<file path="src/rtl/apb3_pixel_fifo_if.sv">
// APB3 slave-slot bus bundle for the pixel FIFO.
// The interconnect side (master) drives the request; the FIFO (slave) answers.
interface apb3_pixel_fifo_if;
  logic        PSEL;
  logic        PENABLE;
  logic        PWRITE;
  logic [7:0]  PADDR;
  logic [31:0] PWDATA;
  logic [31:0] PRDATA;
  logic        PREADY;
  logic        PSLVERR;

  // valid/ready: a transfer completes on the PCLK edge where PSEL & PENABLE & PREADY are all high.
  modport master (output PSEL, PENABLE, PWRITE, PADDR, PWDATA,
                  input  PRDATA, PREADY, PSLVERR);
  modport slave  (input  PSEL, PENABLE, PWRITE, PADDR, PWDATA,
                  output PRDATA, PREADY, PSLVERR);
endinterface

</file>
<file path="src/rtl/apb3_pixel_fifo.sv">
// APB3 slave that captures a non-stallable pixel stream into a FIFO drained
// by reading DATA, with a level IRQ on fill threshold or overflow.
module apb3_pixel_fifo #(
  parameter int PIX_WIDTH  = 8,
  parameter int DEPTH_LOG2 = 4
) (
  input  logic                 PCLK,
  input  logic                 PRESETN,
  apb3_pixel_fifo_if.slave     apb,
  input  logic                 PIX_VALID,
  input  logic [PIX_WIDTH-1:0] PIX_DATA,
  input  logic                 PIX_SOF,
  output logic                 IRQ
);

  localparam int DEPTH = 1 << DEPTH_LOG2;
  localparam logic [DEPTH_LOG2:0] FULL_CNT = {1'b1, {DEPTH_LOG2{1'b0}}};

  logic [31:0]           mem [DEPTH];
  logic [DEPTH_LOG2-1:0] wr_ptr, rd_ptr;
  logic [DEPTH_LOG2:0]   count, count_next;
  logic [DEPTH_LOG2:0]   thresh, thresh_next;
  logic                  overflow, overflow_next;
  logic                  enable, enable_next;
  logic                  irq_en, irq_en_next;
  logic                  irq_next;

  logic        access, rd_access, wr_access;
  logic [2:0]  reg_sel;
  logic        empty, full;
  logic        pop, push, push_req, flush;
  logic [31:0] entry;
  logic [31:0] status_word;
  logic [31:0] rd_mux;
  logic        rd_err;

  assign access    = apb.PSEL & apb.PENABLE;
  assign rd_access = access & ~apb.PWRITE;
  assign wr_access = access & apb.PWRITE;
  assign reg_sel   = apb.PADDR[4:2];

  assign empty = (count == '0);
  assign full  = (count == FULL_CNT);

  assign flush    = wr_access & (reg_sel == 3'd2) & apb.PWDATA[1];
  assign pop      = rd_access & (reg_sel == 3'd0) & ~empty & ~flush;
  assign push_req = PIX_VALID & enable;
  // A pop on the same edge frees the slot, so a full FIFO can still accept.
  assign push     = push_req & (~full | pop) & ~flush;
  assign entry    = {PIX_SOF, 7'b0, 24'(PIX_DATA)};

  always_comb begin
    count_next = count;
    if (flush) begin
      count_next = '0;
    end else if (push & ~pop) begin
      count_next = count + 1'b1;
    end else if (pop & ~push) begin
      count_next = count - 1'b1;
    end
  end

  always_comb begin
    overflow_next = overflow;
    if (wr_access && reg_sel == 3'd1 && apb.PWDATA[2]) overflow_next = 1'b0;
    // A dropped pixel in the same cycle as a clear still leaves the flag set.
    if (push_req && full && !pop) overflow_next = 1'b1;
  end

  always_comb begin
    enable_next = enable;
    irq_en_next = irq_en;
    thresh_next = thresh;
    if (wr_access && reg_sel == 3'd2) begin
      enable_next = apb.PWDATA[0];
      irq_en_next = apb.PWDATA[2];
    end
    if (wr_access && reg_sel == 3'd3) thresh_next = apb.PWDATA[DEPTH_LOG2:0];
  end

  assign irq_next = irq_en_next &
                    (((thresh_next != '0) && (count_next >= thresh_next)) | overflow_next);

  always_ff @(posedge PCLK or negedge PRESETN) begin
    if (!PRESETN) begin
      wr_ptr   <= '0;
      rd_ptr   <= '0;
      count    <= '0;
      overflow <= 1'b0;
      enable   <= 1'b0;
      irq_en   <= 1'b0;
      thresh   <= '0;
      IRQ      <= 1'b0;
    end else begin
      if (flush) begin
        wr_ptr <= '0;
        rd_ptr <= '0;
      end else begin
        if (push) wr_ptr <= wr_ptr + 1'b1;
        if (pop)  rd_ptr <= rd_ptr + 1'b1;
      end
      count    <= count_next;
      overflow <= overflow_next;
      enable   <= enable_next;
      irq_en   <= irq_en_next;
      thresh   <= thresh_next;
      IRQ      <= irq_next;
    end
  end

  // Storage carries no reset; only pointer/count state defines validity.
  always_ff @(posedge PCLK) begin
    if (push) mem[wr_ptr] <= entry;
  end

  always_comb begin
    status_word = '0;
    status_word[0] = empty;
    status_word[1] = full;
    status_word[2] = overflow;
    status_word[8+DEPTH_LOG2:8] = count;
  end

  always_comb begin
    rd_mux = '0;
    rd_err = 1'b0;
    case (reg_sel)
      3'd0: begin
        if (apb.PWRITE) begin
          rd_err = 1'b1;
        end else if (empty) begin
          rd_err = 1'b1;
        end else begin
          rd_mux = mem[rd_ptr];
        end
      end
      3'd1:    rd_mux = status_word;
      3'd2:    rd_mux = {29'b0, irq_en, 1'b0, enable};
      3'd3:    rd_mux = {{(31-DEPTH_LOG2){1'b0}}, thresh};
      default: rd_mux = '0;
    endcase
  end

  // Reset forces a clean, error-free completion of any access in flight.
  assign apb.PRDATA  = (rd_access & PRESETN) ? rd_mux : 32'h0;
  assign apb.PSLVERR = access & PRESETN & rd_err;
  assign apb.PREADY  = 1'b1;

endmodule

</file>
<file path="src/flat_wrapper.sv">
// flat-port wrapper written by rule: the top's interface ports become plain ports
module apb3_pixel_fifo_flat 
#(
  parameter int PIX_WIDTH  = 8,
  parameter int DEPTH_LOG2 = 4
)
  (PCLK, PRESETN, PIX_VALID, PIX_DATA, PIX_SOF, IRQ, apb_PSEL, apb_PENABLE, apb_PWRITE, apb_PADDR, apb_PWDATA, apb_PRDATA, apb_PREADY, apb_PSLVERR);
  apb3_pixel_fifo_if apb_i ();
  input  logic PCLK;
  input  logic PRESETN;
  input  logic PIX_VALID;
  input  logic [PIX_WIDTH-1:0] PIX_DATA;
  input  logic PIX_SOF;
  output logic IRQ;
  input wire logic [$bits(apb_i.PSEL)-1:0] apb_PSEL;
  input wire logic [$bits(apb_i.PENABLE)-1:0] apb_PENABLE;
  input wire logic [$bits(apb_i.PWRITE)-1:0] apb_PWRITE;
  input wire logic [$bits(apb_i.PADDR)-1:0] apb_PADDR;
  input wire logic [$bits(apb_i.PWDATA)-1:0] apb_PWDATA;
  output wire logic [$bits(apb_i.PRDATA)-1:0] apb_PRDATA;
  output wire logic [$bits(apb_i.PREADY)-1:0] apb_PREADY;
  output wire logic [$bits(apb_i.PSLVERR)-1:0] apb_PSLVERR;
  assign apb_i.PSEL = apb_PSEL;
  assign apb_i.PENABLE = apb_PENABLE;
  assign apb_i.PWRITE = apb_PWRITE;
  assign apb_i.PADDR = apb_PADDR;
  assign apb_i.PWDATA = apb_PWDATA;
  assign apb_PRDATA = apb_i.PRDATA;
  assign apb_PREADY = apb_i.PREADY;
  assign apb_PSLVERR = apb_i.PSLVERR;
  apb3_pixel_fifo #(.PIX_WIDTH(PIX_WIDTH), .DEPTH_LOG2(DEPTH_LOG2)) u_core (.PCLK(PCLK), .PRESETN(PRESETN), .apb(apb_i), .PIX_VALID(PIX_VALID), .PIX_DATA(PIX_DATA), .PIX_SOF(PIX_SOF), .IRQ(IRQ));
endmodule
</file>
<file path="config.mk">
export PLATFORM = asap7
export DESIGN_NAME = apb3_pixel_fifo_flat
export DESIGN_NICKNAME = d
export VERILOG_FILES = /design/src/rtl/apb3_pixel_fifo_if.sv /design/src/rtl/apb3_pixel_fifo.sv /design/src/flat_wrapper.sv
export SDC_FILE = /design/constraint.sdc
export NUM_CORES = 1
export LEC_CHECK = 0
export ABC_AREA = 1
export BUFFER_PORTS_ARGS = -buffer_cell BUFx2_ASAP7_75t_R
export CAP_MARGIN = 30
export CORE_MARGIN = 1
export CORE_UTILIZATION = 54
export CORNER = TC
export DETAILED_ROUTE_END_ITERATION = 8
export MAX_ROUTING_LAYER = M5
export PLACE_DENSITY = 0.74
export SLEW_MARGIN = 10
export SYNTH_ARGS = -nofsm -noshare
export SYNTH_HDL_FRONTEND = slang
export SYNTH_SLANG_ARGS = --single-unit
</file>
<file path="constraint.sdc">
# times in ps, capacitances in fF
create_clock -name PCLK -period 390 [get_ports PCLK]
set_input_delay 78 -clock PCLK [delete_from_list [all_inputs] [get_ports PCLK]]
set_output_delay 78 -clock PCLK [all_outputs]
set_load 1 [all_outputs]
</file>
# Word level (Yosys, flattened, before mapping)

Memory sizes are Yosys's and may differ from the RTL's.
Index checks and enable logic that the tools add are counted.

Eq/ne operators: 4
Add/sub/neg operators: 4
Reduce and logical (&&, ||, !) cells: 13
$lt $le $gt $ge: 1
Mux-type cells: 20
Bitwise logic cells: 25

Operators by type and width:

| cell                                             | number |
|---|---|
| one-hot mux 32 bit (4 select lines)              | 1 |
| two-way mux 32 bit                               | 3 |
| two-way mux 5 bit                                | 4 |
| AND 1 bit                                        | 17 |
| two-way mux 4 bit                                | 4 |
| adder 4 x 1 -> 4 bit, second input constant      | 2 |
| two-way mux 1 bit                                | 8 |
| logical AND 1 bit                                | 7 |
| == test 3 x 2 -> 1 bit, second input constant    | 2 |
| inverter 1 bit                                   | 6 |
| adder 5 x 1 -> 5 bit, second input constant      | 1 |
| == test 5 bit, second input constant             | 1 |
| >= comparator 5 bit                              | 1 |
| logical NOT 5 bit                                | 1 |
| nonzero test 5 bit                               | 1 |
| subtractor 5 x 1 -> 5 bit, second input constant | 1 |
| nonzero test 2 bit                               | 2 |
| == test 3 x 1 -> 1 bit, second input constant    | 1 |
| logical NOT 3 bit                                | 1 |
| OR 1 bit                                         | 2 |
| logical NOT 1 bit                                | 1 |

Register bits after elaboration: 22
Memories kept: 1
Memory bits (writable): 144
Output and inout bits: 35
Bits of input ports: 55
Logic and storage cells: 76

Memories:

| name       | words | bits a word | rd ports | clocked after memory_dff | write ports | line                  | text |
|---|---|---|---|---|---|---|---|
| u_core.mem | 16    | 9           | 1        | 0                        | 1           | apb3_pixel_fifo.sv:19 | `logic [31:0] mem [DEPTH];` |

# Depth between registers and ports, before layout

Gate-level depths: netlist of the first run.

Word-level depth: 18
Gate-level depth with buffers: 13
Mapped depth without buffers: 13

# Worst setup path before layout of the first run

No wires, ideal clock.

Kind: reg2out
Start: register u_core.rd_ptr[0]
End: output port apb_PRDATA[3]
Data required time: 312.0 ps
Buffers on the path: 1
Stages on the path, launching flop included: 10
Data arrival time: 294.8 ps
Setup slack: 17.2 ps
Path through: DFFASRHQNx1 -> BUFx2 -> INVx2 -> NOR2x1 -> INVx2 -> OAI22x1 -> OR3x1 -> OA211x2 -> OA21x2 -> OA21x2

Longest elaborated chain between the ends: 5

RTL lines:

| what                                | line                   | text |
|---|---|---|
| start: declaration                  | apb3_pixel_fifo.sv:20  | `logic [DEPTH_LOG2-1:0] wr_ptr, rd_ptr;` |
| start signal: assignment            | apb3_pixel_fifo.sv:100 | `if (pop) rd_ptr <= rd_ptr + 1'b1;` |
| memory (16 x 9 bit)                 | n/a                    |  |
| two-way mux 32 bit                  | apb3_pixel_fifo.sv:131 | `end else if (empty) begin` |
| two-way mux 32 bit                  | apb3_pixel_fifo.sv:129 | `if (apb.PWRITE) begin` |
| one-hot mux 32 bit (4 select lines) | apb3_pixel_fifo.sv:127 | `case (reg_sel)` |
| two-way mux 32 bit                  | apb3_pixel_fifo.sv:145 | `assign apb.PRDATA = (rd_access & PRESETN) ? rd_mux : 32'h0;` |
| end: declaration                    | flat_wrapper.sv:20     | `output wire logic [$bits(apb_i.PRDATA)-1:0] apb_PRDATA;` |

No other way between the ends.

# Worst setup path after layout of the first run

Start: register u_core.rd_ptr[1]
End: output port apb_PRDATA[3]

Same word-level chain as after synthesis.

==> results of run 1 <==
[power by group]
part,internal (W),switching (W)
Combinational,0.000628,0.000522
Clock,0.000210,0.000236
Sequential,0.000961,0.000194
[worst max-delay path, stage by stage, from the launching register on]
cell	delay [ps]
DFFASRHQNx1	77
BUFx6f	30
NOR2x2	19
BUFx3	33
AO221x1	33
OA211x2	32
OA21x2	28
OA21x2	24
BUFx3	17
[sequential cells by signal (all words and copies together), names as in the netlist]
name and flops:
u_core.mem 144, u_core.count 5, u_core.thresh 5, u_core.rd_ptr 4
u_core.wr_ptr 4, u_core.IRQ 1, u_core.enable 1, u_core.irq_en 1
u_core.overflow 1
[timing repair]
item	4_1_cts	5_1_grt
setup endpoints to repair	9	10
gates resized for setup	26	11
cloned	5	1
pin swaps	4	7
setup buffers	6	3
[layout make-up]
cell class / instances / area (um2) / area share (%)
tap: 110 / 3.21 / 2.37
timing repair buffer: 86 / 8.57 / 6.33
inverter: 79 / 3.56 / 2.63
multi-input combinational: 611 / 61.1 / 45.1
sequential: 166 / 50.3 / 37.2
clock buffer: 17 / 3.37 / 2.49
tie: 41 / 1.79 / 1.32
clock inverter: 15 / 3.48 / 2.57
[kinds of logic after synthesis]
kind of cell / Yosys count
AND/OR/NAND/NOR: 268
AO/OA/AOI/OAI: 340
buffers and inverters: 162
XOR/XNOR: 3
other: 2
flip-flops: 166
[cells in the mapped netlist]
| cell | number |
|---|---|
| OAI22x1 | 3 |
| AO32x1 | 2 |
| INVx1 | 76 |
| OR3x1 | 16 |
| OA22x2 | 2 |
| NOR2x2 | 3 |
| BUFx6f | 5 |
| OA211x2 | 13 |
| OA21x2 | 44 |
| NOR2x1 | 166 |
| AO21x2 | 12 |
| AND3x1 | 24 |
| AO21x1 | 198 |
| DFFASRHQNx1 | 22 |
| TIELOx1 | 1 |
| TIEHIx1 | 1 |
| NAND2x1 | 19 |
| BUFx12f | 19 |
| XOR2x2 | 3 |
| AOI21x1 | 32 |
| OAI21x1 | 10 |
| BUFx2 | 55 |
| NAND2x2 | 7 |
| AND3x4 | 7 |
| AO31x2 | 1 |
| NAND3x1 | 4 |
| INVx2 | 3 |
| NOR3x1 | 5 |
| DFFHQNx1 | 144 |
| NAND3x2 | 1 |
| BUFx3 | 4 |
| AND4x1 | 1 |
| AO22x1 | 1 |
| AND2x2 | 6 |
| AO221x1 | 22 |
| AND3x2 | 4 |
| AND2x4 | 5 |
[per-layer routing]
layer / vias up / part of all wire, % / routed length (um)
M5: 0 / 1.6 / 38
M2: 4422 / 41 / 991
M3: 425 / 49 / 1190
M4: 44 / 8.3 / 202
M7: - / 0 / 0
M1: 3221 / - / -
M6: 0 / 0 / 0
[stage by stage]
stage          power [W]  util, %  std cells  setup WS [ps]
6_report         0.00275     60.3       1125          -69.1
5_1_grt          0.00284     60.3       1125          -78.2
4_1_cts          0.00273     59.9       1121          -69.3
3_5_place_dp     0.00225     56.0       1078           8.44
3_3_place_gp     0.00224     56.0       1078           8.68
2_1_floorplan    0.00214        -        980           17.2
[how the worst max path moves through the flow]
stage                                   to  slack [ps]  depth (start not counted)        startpoint
after detailed placement  u_core.mem[5][7]           8                          9       apb_PENABLE
after floorplan              apb_PRDATA[3]          17                          9  u_core.rd_ptr[0]
after global routing        apb_PRDATA[31]         -78                          9  u_core.rd_ptr[1]
after global placement    u_core.mem[5][7]           9                          9       apb_PENABLE
final                        apb_PRDATA[3]         -69                          8  u_core.rd_ptr[1]
after CTS                    apb_PRDATA[1]         -69                         10  u_core.rd_ptr[1]
==> impl_metrics.yaml, run 1 <==
place:
  finalWeightedCongestion: 0.597
  dp_hpwl_mm: 1.58
  portBuffers: 38
  placed_area_um2: 126
grt:
  track_usage_pct: 12.9
  grt-ovfl-total: 0
  grt-busiest-layer: "M2"
  grtUsagem4_pct: 2.02
  use_m2_pct: 23.4
  grt_pass1_wl_mm: 3.76
  grt_max_degree: 45
  grt_pass1_vias: 7406
  gr-usage-m3_pct: 20.6
layout:
  area_growth_pct: 8.77
  final_common_cell: "AO21x1"
  fillCellCount: 1170
  fin_nets: 1057
  mostFrequentLayoutCells: "AO21x1, NOR2x1, DFFHQNx1, INVx1, OA21x2"
  final_area_um2: 135
  antennaDiodeCount: 0
  drive_gt1_share_pct: 23.3
clocking:
  clk_latency_ps: 85
  cts_root_buf: "BUFx4"
  cts_hold_buffers: 0
  clk_path_buf_depth: 2
  htree_levels: 4
  cts.sinks: 166
  clkTransAtPathRegs_ps: 18
  cts_tree: "built"
  cts_buffers: 17
floorplan:
  die_h_um: 17.2
  start_util_pct: 55.5
  die_w_um: 17.2
  num_io_pins: 90
  core_area_um2: 225
  rows: 55
  die_area_um2: 295
detailed_routing:
  drc: 0
  drt.antenna.violating_nets: 0
  wire_per_inst_um: 2.16
  viasPerCell: 7.21
  wirelength_mm: 2.43
  first_iter_violations: 211
  dr.pass1.iters: 4
  routed-via-count: 8112
setup_path:
  cp.arrival_ps: 381
  path_max_fanout: 9
  r2r-end: "u_core.mem[9][8]"
  r2r_cells: 9
  worstSetupPathType: "register to output pin"
  rr_startpoint: "u_core.count[1]"
  start_kind: "register"
  critPathCaptureType: "output pin"
  worstPathRequired_ps: 312
  r2r_slack_ps: 12
pwr:
  pwr_density_cell_nw_per_um2: 20300
  leakage_nw: 107
  ir_drop_mv: 5.24
timing:
  setup_ws_ps: -69.1
  relSlewSlack_pct: 64.7
  setup_viol: 9
  final_hold_viol_count: 0
  skew_ps: 5.89
  min_period_over_period_pct: 118
  fin_setup_tns_ps: -603
  hold_slack_ps: 13.3
  min_period_ps: 459
  slew_viol_final: 0
  rsz0062_at_grt: "yes"
  fmax_mhz: 2180
  tightest_slew_ps: 113
flow_run:
  drv_cap: 0
yosys:
  syn_inst: 941
  ys_seq_area_share_pct: 40.4
  synth_compound_area_share_pct: 27.3
  synth.largest_area_cell: "DFFHQNx1"
  synth_fa_ha_area_share_pct: 0
  synth_area_um2: 125
  synth_comb_area_leader: "compound AO/OA/AOI/OAI gates"
  yosys.area_share.simple_pct: 20.9
  synth.distinct_cells: 37
  ys_ff_latch: 166
  avgSynthCellArea_um2: 0.132
  yosys.area_share.xor_xnor_pct: 0.386
  synth.area.top_cells: "DFFHQNx1, AO21x1, NOR2x1"
  yosysWarningCount: 1
  synth_top_area_share_pct: 33.7
status:
  outcome: "complete, but fails checks"
  violations: "negative setup slack"
worst_hold_path:
  hold_class: "input pin to async pin"
Power figures use the tool's default switching activity.
==> run 2, diff against run 1 <==
--- a/config.mk
+++ b/config.mk
@@ -5,9 +5,7 @@
 export SDC_FILE = /design/constraint.sdc
 export NUM_CORES = 1
 export LEC_CHECK = 0
-export ABC_AREA = 1
 export BUFFER_PORTS_ARGS = -buffer_cell BUFx2_ASAP7_75t_R
-export CAP_MARGIN = 30
 export CORE_MARGIN = 1
 export CORE_UTILIZATION = 54
 export CORNER = TC
==> impl_metrics.yaml, run 2 <==
detailed_routing:
  viasPerCell: 7.27
  wirelength_mm: 2.56
  drc: 0
  first_iter_violations: 198
  wire_per_inst_um: 2.10
  dr.pass1.iters: 4
  routed-via-count: 8855
  drt.antenna.violating_nets: 0
floorplan:
  die_w_um: 17.2
  num_io_pins: 90
  die_h_um: 17.2
  core_area_um2: 229
  rows: 56
  die_area_um2: 297
  start_util_pct: 54.7
timing:
  slew_viol_final: 0
  skew_ps: 11.3
  fmax_mhz: 2180
  tightest_slew_ps: 146
  rsz0062_at_grt: "yes"
  min_period_over_period_pct: 118
  setup_viol: 9
  relSlewSlack_pct: 54.4
  min_period_ps: 459
  setup_ws_ps: -69.0
  final_hold_viol_count: 0
yosys:
  ys_seq_area_share_pct: 40.1
  synth_most_common_cell: "DFFHQNx1"
  yosysWarningCount: 1
  synth_commonest_cells: "DFFHQNx1, NAND2x1, AO21x1, INVx1, OA21x2"
  ys.flop_type: "DFFHQNx1"
  ys_async_sr_fraction_pct: 13.3
  ys_ff_latch: 166
  synth.area.top_cells: "DFFHQNx1, NAND2x1, AO21x1"
  synth.largest_area_cell: "DFFHQNx1"
  synth_area_um2: 125
  synth.distinct_cells: 38
  avgSynthCellArea_um2: 0.123
  syn_inst: 1023
  synth_top_area_share_pct: 33.5
layout:
  fillCellCount: 1171
  mostFrequentLayoutCells: "DFFHQNx1, NAND2x1, AO21x1, INVx1, OA21x2"
  final_area_um2: 142
  antennaDiodeCount: 0
  max_flop_register: "u_core.mem"
  drive_gt1_share_pct: 31.1
  largest_reg_flops: 144
  final_common_cell: "DFFHQNx1"
  fin_nets: 1149
  largestRegisters: "u_core.mem x144, u_core.count x5, u_core.thresh x5"
  area_growth_pct: 13.0
  utilization_pct: 61.8
setup_path:
  path_cells: "BUFx6f > BUFx12f > OA211x2 > OR3x1 > AND3x1 > OA21x2 > OA21x2 > BUFx3"
  critical_path_buf_inv_count: 3
  cpLargestDelayFamily: "compound AO/OA/AOI/OAI gates"
  worstPathRequired_ps: 312
  path_max_fanout: 32
  start_kind: "register"
  worst_path_most_repeated_cell: "OA21x2"
  critical_path.max_stage_delay_ps: 70
  cpMaxStageDelayCell: "DFFASRHQNx1"
  worstSetupPathType: "register to output pin"
  cp.arrival_ps: 381
  critPathCaptureType: "output pin"
pwr:
  leakage_nw: 122
  ir_drop_mv: 5.89
  pwr_density_cell_nw_per_um2: 20300
status:
  violations: "negative setup slack"
  outcome: "complete, but fails checks"
clocking:
  clkTransAtPathRegs_ps: 18
  cts_buffers: 17
  cts.sinks: 166
  clk_path_buf_depth: 2
  cts_root_buf: "BUFx4"
  clk_latency_ps: 90
  cts_tree: "built"
  htree_levels: 4
place:
  portBuffers: 38
  dp_hpwl_mm: 1.66
  finalWeightedCongestion: 0.674
  placed_area_um2: 131
grt:
  track_usage_pct: 13.3
  grt-ovfl-total: 0
  grt_pass1_vias: 7769
  grt_max_degree: 33
  grt_pass1_wl_mm: 3.91
worst_hold_path:
  hold_class: "input pin to async pin"
flow_run:
  drv_cap: 0
==> run 2: cell count changes after synthesis, sizes merged, moves of 30 or more <==
cell | before | now
OA211 | 13 | 76
AO21 | 210 | 106
OR3 | 16 | 46
NOR2 | 169 | 80
OA21 | 44 | 85
NAND2 | 26 | 140
AOI21 | 32 | 2
==> run 2: metrics by stage <==
stage                     TNS, ps  cells  power, W  hold slack, ps  worst slack, ps
after floorplan                 0   1062   0.00218            56.8             13.0
after global placement          0   1170   0.00230            65.0             9.41
after CTS                    -557   1209   0.00282            14.7            -65.1
after detailed placement        0   1170   0.00231            65.2             8.85
after global routing         -696   1218   0.00296            12.0            -81.3
final                        -578   1218   0.00288            15.2            -69.0
==> run 2: path summary, 6_finish.rpt <==
kind | startpoint | end | slack [ps] | cells past startpoint
setup / recovery | u_core.rd_ptr[0] | apb_PRDATA[1] | -69 | 8
hold / removal | PRESETN | u_core.wr_ptr[2] | 15 | 2
setup reg to reg | u_core.count[3] | u_core.mem[11][4] | 28 | 7
hold reg to reg | u_core.mem[7][1] | u_core.mem[7][1] | 65 | 2
max in group asynchronous | PRESETN | u_core.thresh[4] | 343 | 2
min in group PCLK | apb_PWDATA[0] | u_core.enable | 20 | 2
==> run 2: worst register-to-register path, delay by kind of cell, from the launching register on <==
family	cells	stage delay [ps]
AO/OA/AOI/OAI	2	70
buffers and inverters	1	36
flip-flops	1	75
AND/OR/NAND/NOR	4	166
==> run 2: power by group <==
part           switching [W]  internal [W]
Clock               0.000218      0.000260
Combinational       0.000534      0.000727
Sequential          0.000186      0.000951
==> run 2: layer usage <==
| metal | routed length [um] | share of wire [%] | vias up | track usage [%] |
|---|---|---|---|---|
| M7 | 0 | 0 | - | - |
| M6 | 0 | 0 | 0 | - |
| M5 | 37 | 1.4 | 0 | 2.00 |
| M4 | 251 | 9.8 | 55 | 2.20 |
| M3 | 1240 | 48 | 516 | 20.1 |
| M2 | 1030 | 40 | 4785 | 25.4 |
| M1 | - | - | 3499 | - |
==> run 2: area by class of cell <==
class	instances	area (um2)	area share [%]
timing repair buffer	111	12.4	8.77
clock inverter	11	2.20	1.55
tap	112	3.27	2.30
sequential	166	50.3	35.5
inverter	105	4.65	3.28
clock buffer	20	4.45	3.14
tie	41	1.79	1.27
multi-input combinational	652	62.6	44.2
==> run 2: timing repair <==
action / in CTS / in global routing
hold buffers: 0 / 0
endpoints found under the setup margin: 9 / 9
pin swaps: 7 / 3
resized for setup: 24 / 19
setup buffers: 4 / 2
gates cloned: 4 / 8
==> run 2: cells by family (layout without fill, tap and decap cells) <==
logic type / count (synthesis) / in the layout / share of synthesized area (%)
and+or+nand+nor: 362 / 362 / 25.8
AOI/OAI and AO/OA: 285 / 285 / 23.5
buffers and inverters: 203 / 247 / 9.88
DFF: 166 / 166 / 40.1
xor gates and xnor gates: 5 / 5 / 0.639
other: 2 / 41 / 0.0698
==> run 3, diff against run 2 <==
--- a/config.mk
+++ b/config.mk
@@ -5,13 +5,13 @@
 export SDC_FILE = /design/constraint.sdc
 export NUM_CORES = 1
 export LEC_CHECK = 0
-export BUFFER_PORTS_ARGS = -buffer_cell BUFx2_ASAP7_75t_R
 export CORE_MARGIN = 1
 export CORE_UTILIZATION = 54
 export CORNER = TC
 export DETAILED_ROUTE_END_ITERATION = 8
+export DONT_BUFFER_PORTS = 1
 export MAX_ROUTING_LAYER = M5
-export PLACE_DENSITY = 0.74
+export PLACE_DENSITY = 0.71
 export SLEW_MARGIN = 10
 export SYNTH_ARGS = -nofsm -noshare
 export SYNTH_HDL_FRONTEND = slang
==> impl_metrics.yaml, run 3 (synthesis gave the netlist of run 2 again) <==
layout:
  drive_gt1_share_pct: 29.3
  fin_nets: 1122
  area_growth_pct: 8.74
  mostFrequentLayoutCells: "DFFHQNx1, NAND2x1, AO21x1, INVx1, OA21x2"
  final_area_um2: 136
  largest_reg_flops: 144
  utilization_pct: 59.4
  largestRegisters: "u_core.mem x144, u_core.count x5, u_core.thresh x5"
  final_common_cell: "DFFHQNx1"
  max_flop_register: "u_core.mem"
  antennaDiodeCount: 0
clocking:
  clkTransAtPathRegs_ps: 16
  clk_latency_ps: 85
  cts_buffers: 17
  cts_tree: "built"
  clk_path_buf_depth: 2
  cts_root_buf: "BUFx4"
  htree_levels: 4
  cts.sinks: 166
setup_path:
  cp.arrival_ps: 363
  path_max_fanout: 27
  r2r_cells: 10
  critPathCaptureType: "output pin"
  worstSetupPathType: "register to output pin"
  endpoint: "apb_PRDATA[2]"
  r2r-end: "u_core.IRQ"
  start_kind: "register"
  r2r_slack_ps: 25
  cp-startpoint: "u_core.rd_ptr[0]"
  rr_startpoint: "u_core.count[2]"
  worstPathRequired_ps: 312
place:
  place_worst_setup_slack_ps: 20.1
  portBuffers: 0
  placed_area_um2: 127
  finalWeightedCongestion: 0.636
  dp_hpwl_mm: 1.60
timing:
  slew_viol_final: 0
  fmax_mhz: 2270
  tightest_slew_ps: 123
  skew_ps: 5.94
  relSlewSlack_pct: 61.4
  setup_ws_ps: -51.3
  final_hold_viol_count: 0
  fin_setup_tns_ps: -368
  min_period_over_period_pct: 113
  rsz0062_at_grt: "yes"
  setup_viol: 9
  min_period_ps: 441
floorplan:
  rows: 56
  start_util_pct: 54.7
  die_area_um2: 297
  die_h_um: 17.2
  num_io_pins: 90
  die_w_um: 17.2
  core_area_um2: 229
grt:
  grt_max_degree: 29
  grt-ovfl-total: 0
  grt_pass1_wl_mm: 3.96
  track_usage_pct: 13.7
  grt_pass1_vias: 7586
pwr:
  power_frac_seq_pct: 40.8
  ir_drop_mv: 5.56
  switching_power_w: 0.000896
  leakage_nw: 113
  p_clk_share_pct: 15.4
  pwr_density_cell_nw_per_um2: 20200
  p_int_w: 0.00186
  p_comb_share_pct: 43.8
  switching_share_pct: 32.5
worst_hold_path:
  hold_class: "input pin to register"
flow_run:
  drv_cap: 0
detailed_routing:
  wirelength_mm: 2.65
  drc: 0
  drt.antenna.violating_nets: 0
  viasPerCell: 7.37
  dr.pass1.iters: 4
  wire_per_inst_um: 2.23
  first_iter_violations: 195
  routed-via-count: 8763
status:
  outcome: "complete, but fails checks"
  violations: "negative setup slack"
==> run 3: cell types whose count changed in the layout (fill, tap and decap cells not counted), moves of 3 or more <==
| cell | change |
|---|---|
| BUFx4 | -3 |
| BUFx3 | -11 |
| BUFx2 | +4 |
| BUFx10 | -4 |
| BUFx6f | -8 |
| CKINVDCx5p33 | -3 |
==> run 3: metal layers <==
metal / routed length, um / GRT usage, % / up-vias / share of wire, %
M1: - / - / 3443 / -
M2: 1050 / 25.3 / 4838 / 39
M3: 1300 / 21.2 / 435 / 49
M4: 257 / 2.46 / 47 / 9.7
M5: 43 / 2.14 / 0 / 1.6
M6: 0 / - / 0 / 0
M7: 0 / - / - / 0
==> run 3: cell type report <==
class | count | area, um2
Inverter | 105 | 4.69
Clock inverter | 9 | 1.06
Clock buffer | 20 | 3.99
Multi-Input combinational cell | 652 | 62.6
Fill cell | 1230 | 93.1
Timing Repair Buffer | 84 | 8.63
Tie cell | 41 | 1.79
Tap cell | 112 | 3.27
Sequential cell | 166 | 50.3
==> run 3: worst min-delay path by stage <==
stage | startpoint | end | depth (start not counted)
after floorplan | PRESETN | u_core.IRQ | 0
after global placement | PRESETN | u_core.count[0] | 0
after detailed placement | PRESETN | u_core.count[0] | 0
after CTS | PIX_DATA[4] | u_core.mem[15][4] | 1
after global routing | PIX_DATA[2] | u_core.mem[9][2] | 1
final | PIX_DATA[2] | u_core.mem[15][2] | 1
==> run 3: stage by stage <==
stage                     hold WS, ps  instances  power (W)
after floorplan                  56.8       1062    0.00218
after global placement           57.9       1117    0.00228
after detailed placement         57.8       1117    0.00229
after CTS                       0.170       1175    0.00275
after global routing             1.67       1189    0.00285
final                            5.61       1189    0.00276
==> run 3: worst max-delay path, cell delays in order (launching register included) <==
cell,delay [ps]
DFFASRHQNx1,59
BUFx6f,29
BUFx12f,29
NAND2x1,10
OA211x2,37
OR3x1,31
AND3x1,22
OA21x2,27
OA21x2,25
==> run 3: power groups by stage <==
stage / Clock (W) / Sequential (W) / Combinational, W
after floorplan: 0 / 0.00113 / 0.00106
after global placement: 0 / 0.00114 / 0.00114
after detailed placement: 0 / 0.00114 / 0.00115
after CTS: 0.000425 / 0.00113 / 0.00120
after global routing: 0.000441 / 0.00114 / 0.00126
final: 0.000424 / 0.00113 / 0.00121
==> run 3: repair_timing <==
action                     CTS  global route
hold endpoints to repair    92            23
setup buffers                6             0
hold buffers                20            14
resized for setup           21             1
pin swaps                    2             0
gates cloned                 3             0
setup endpoints to repair    9             9
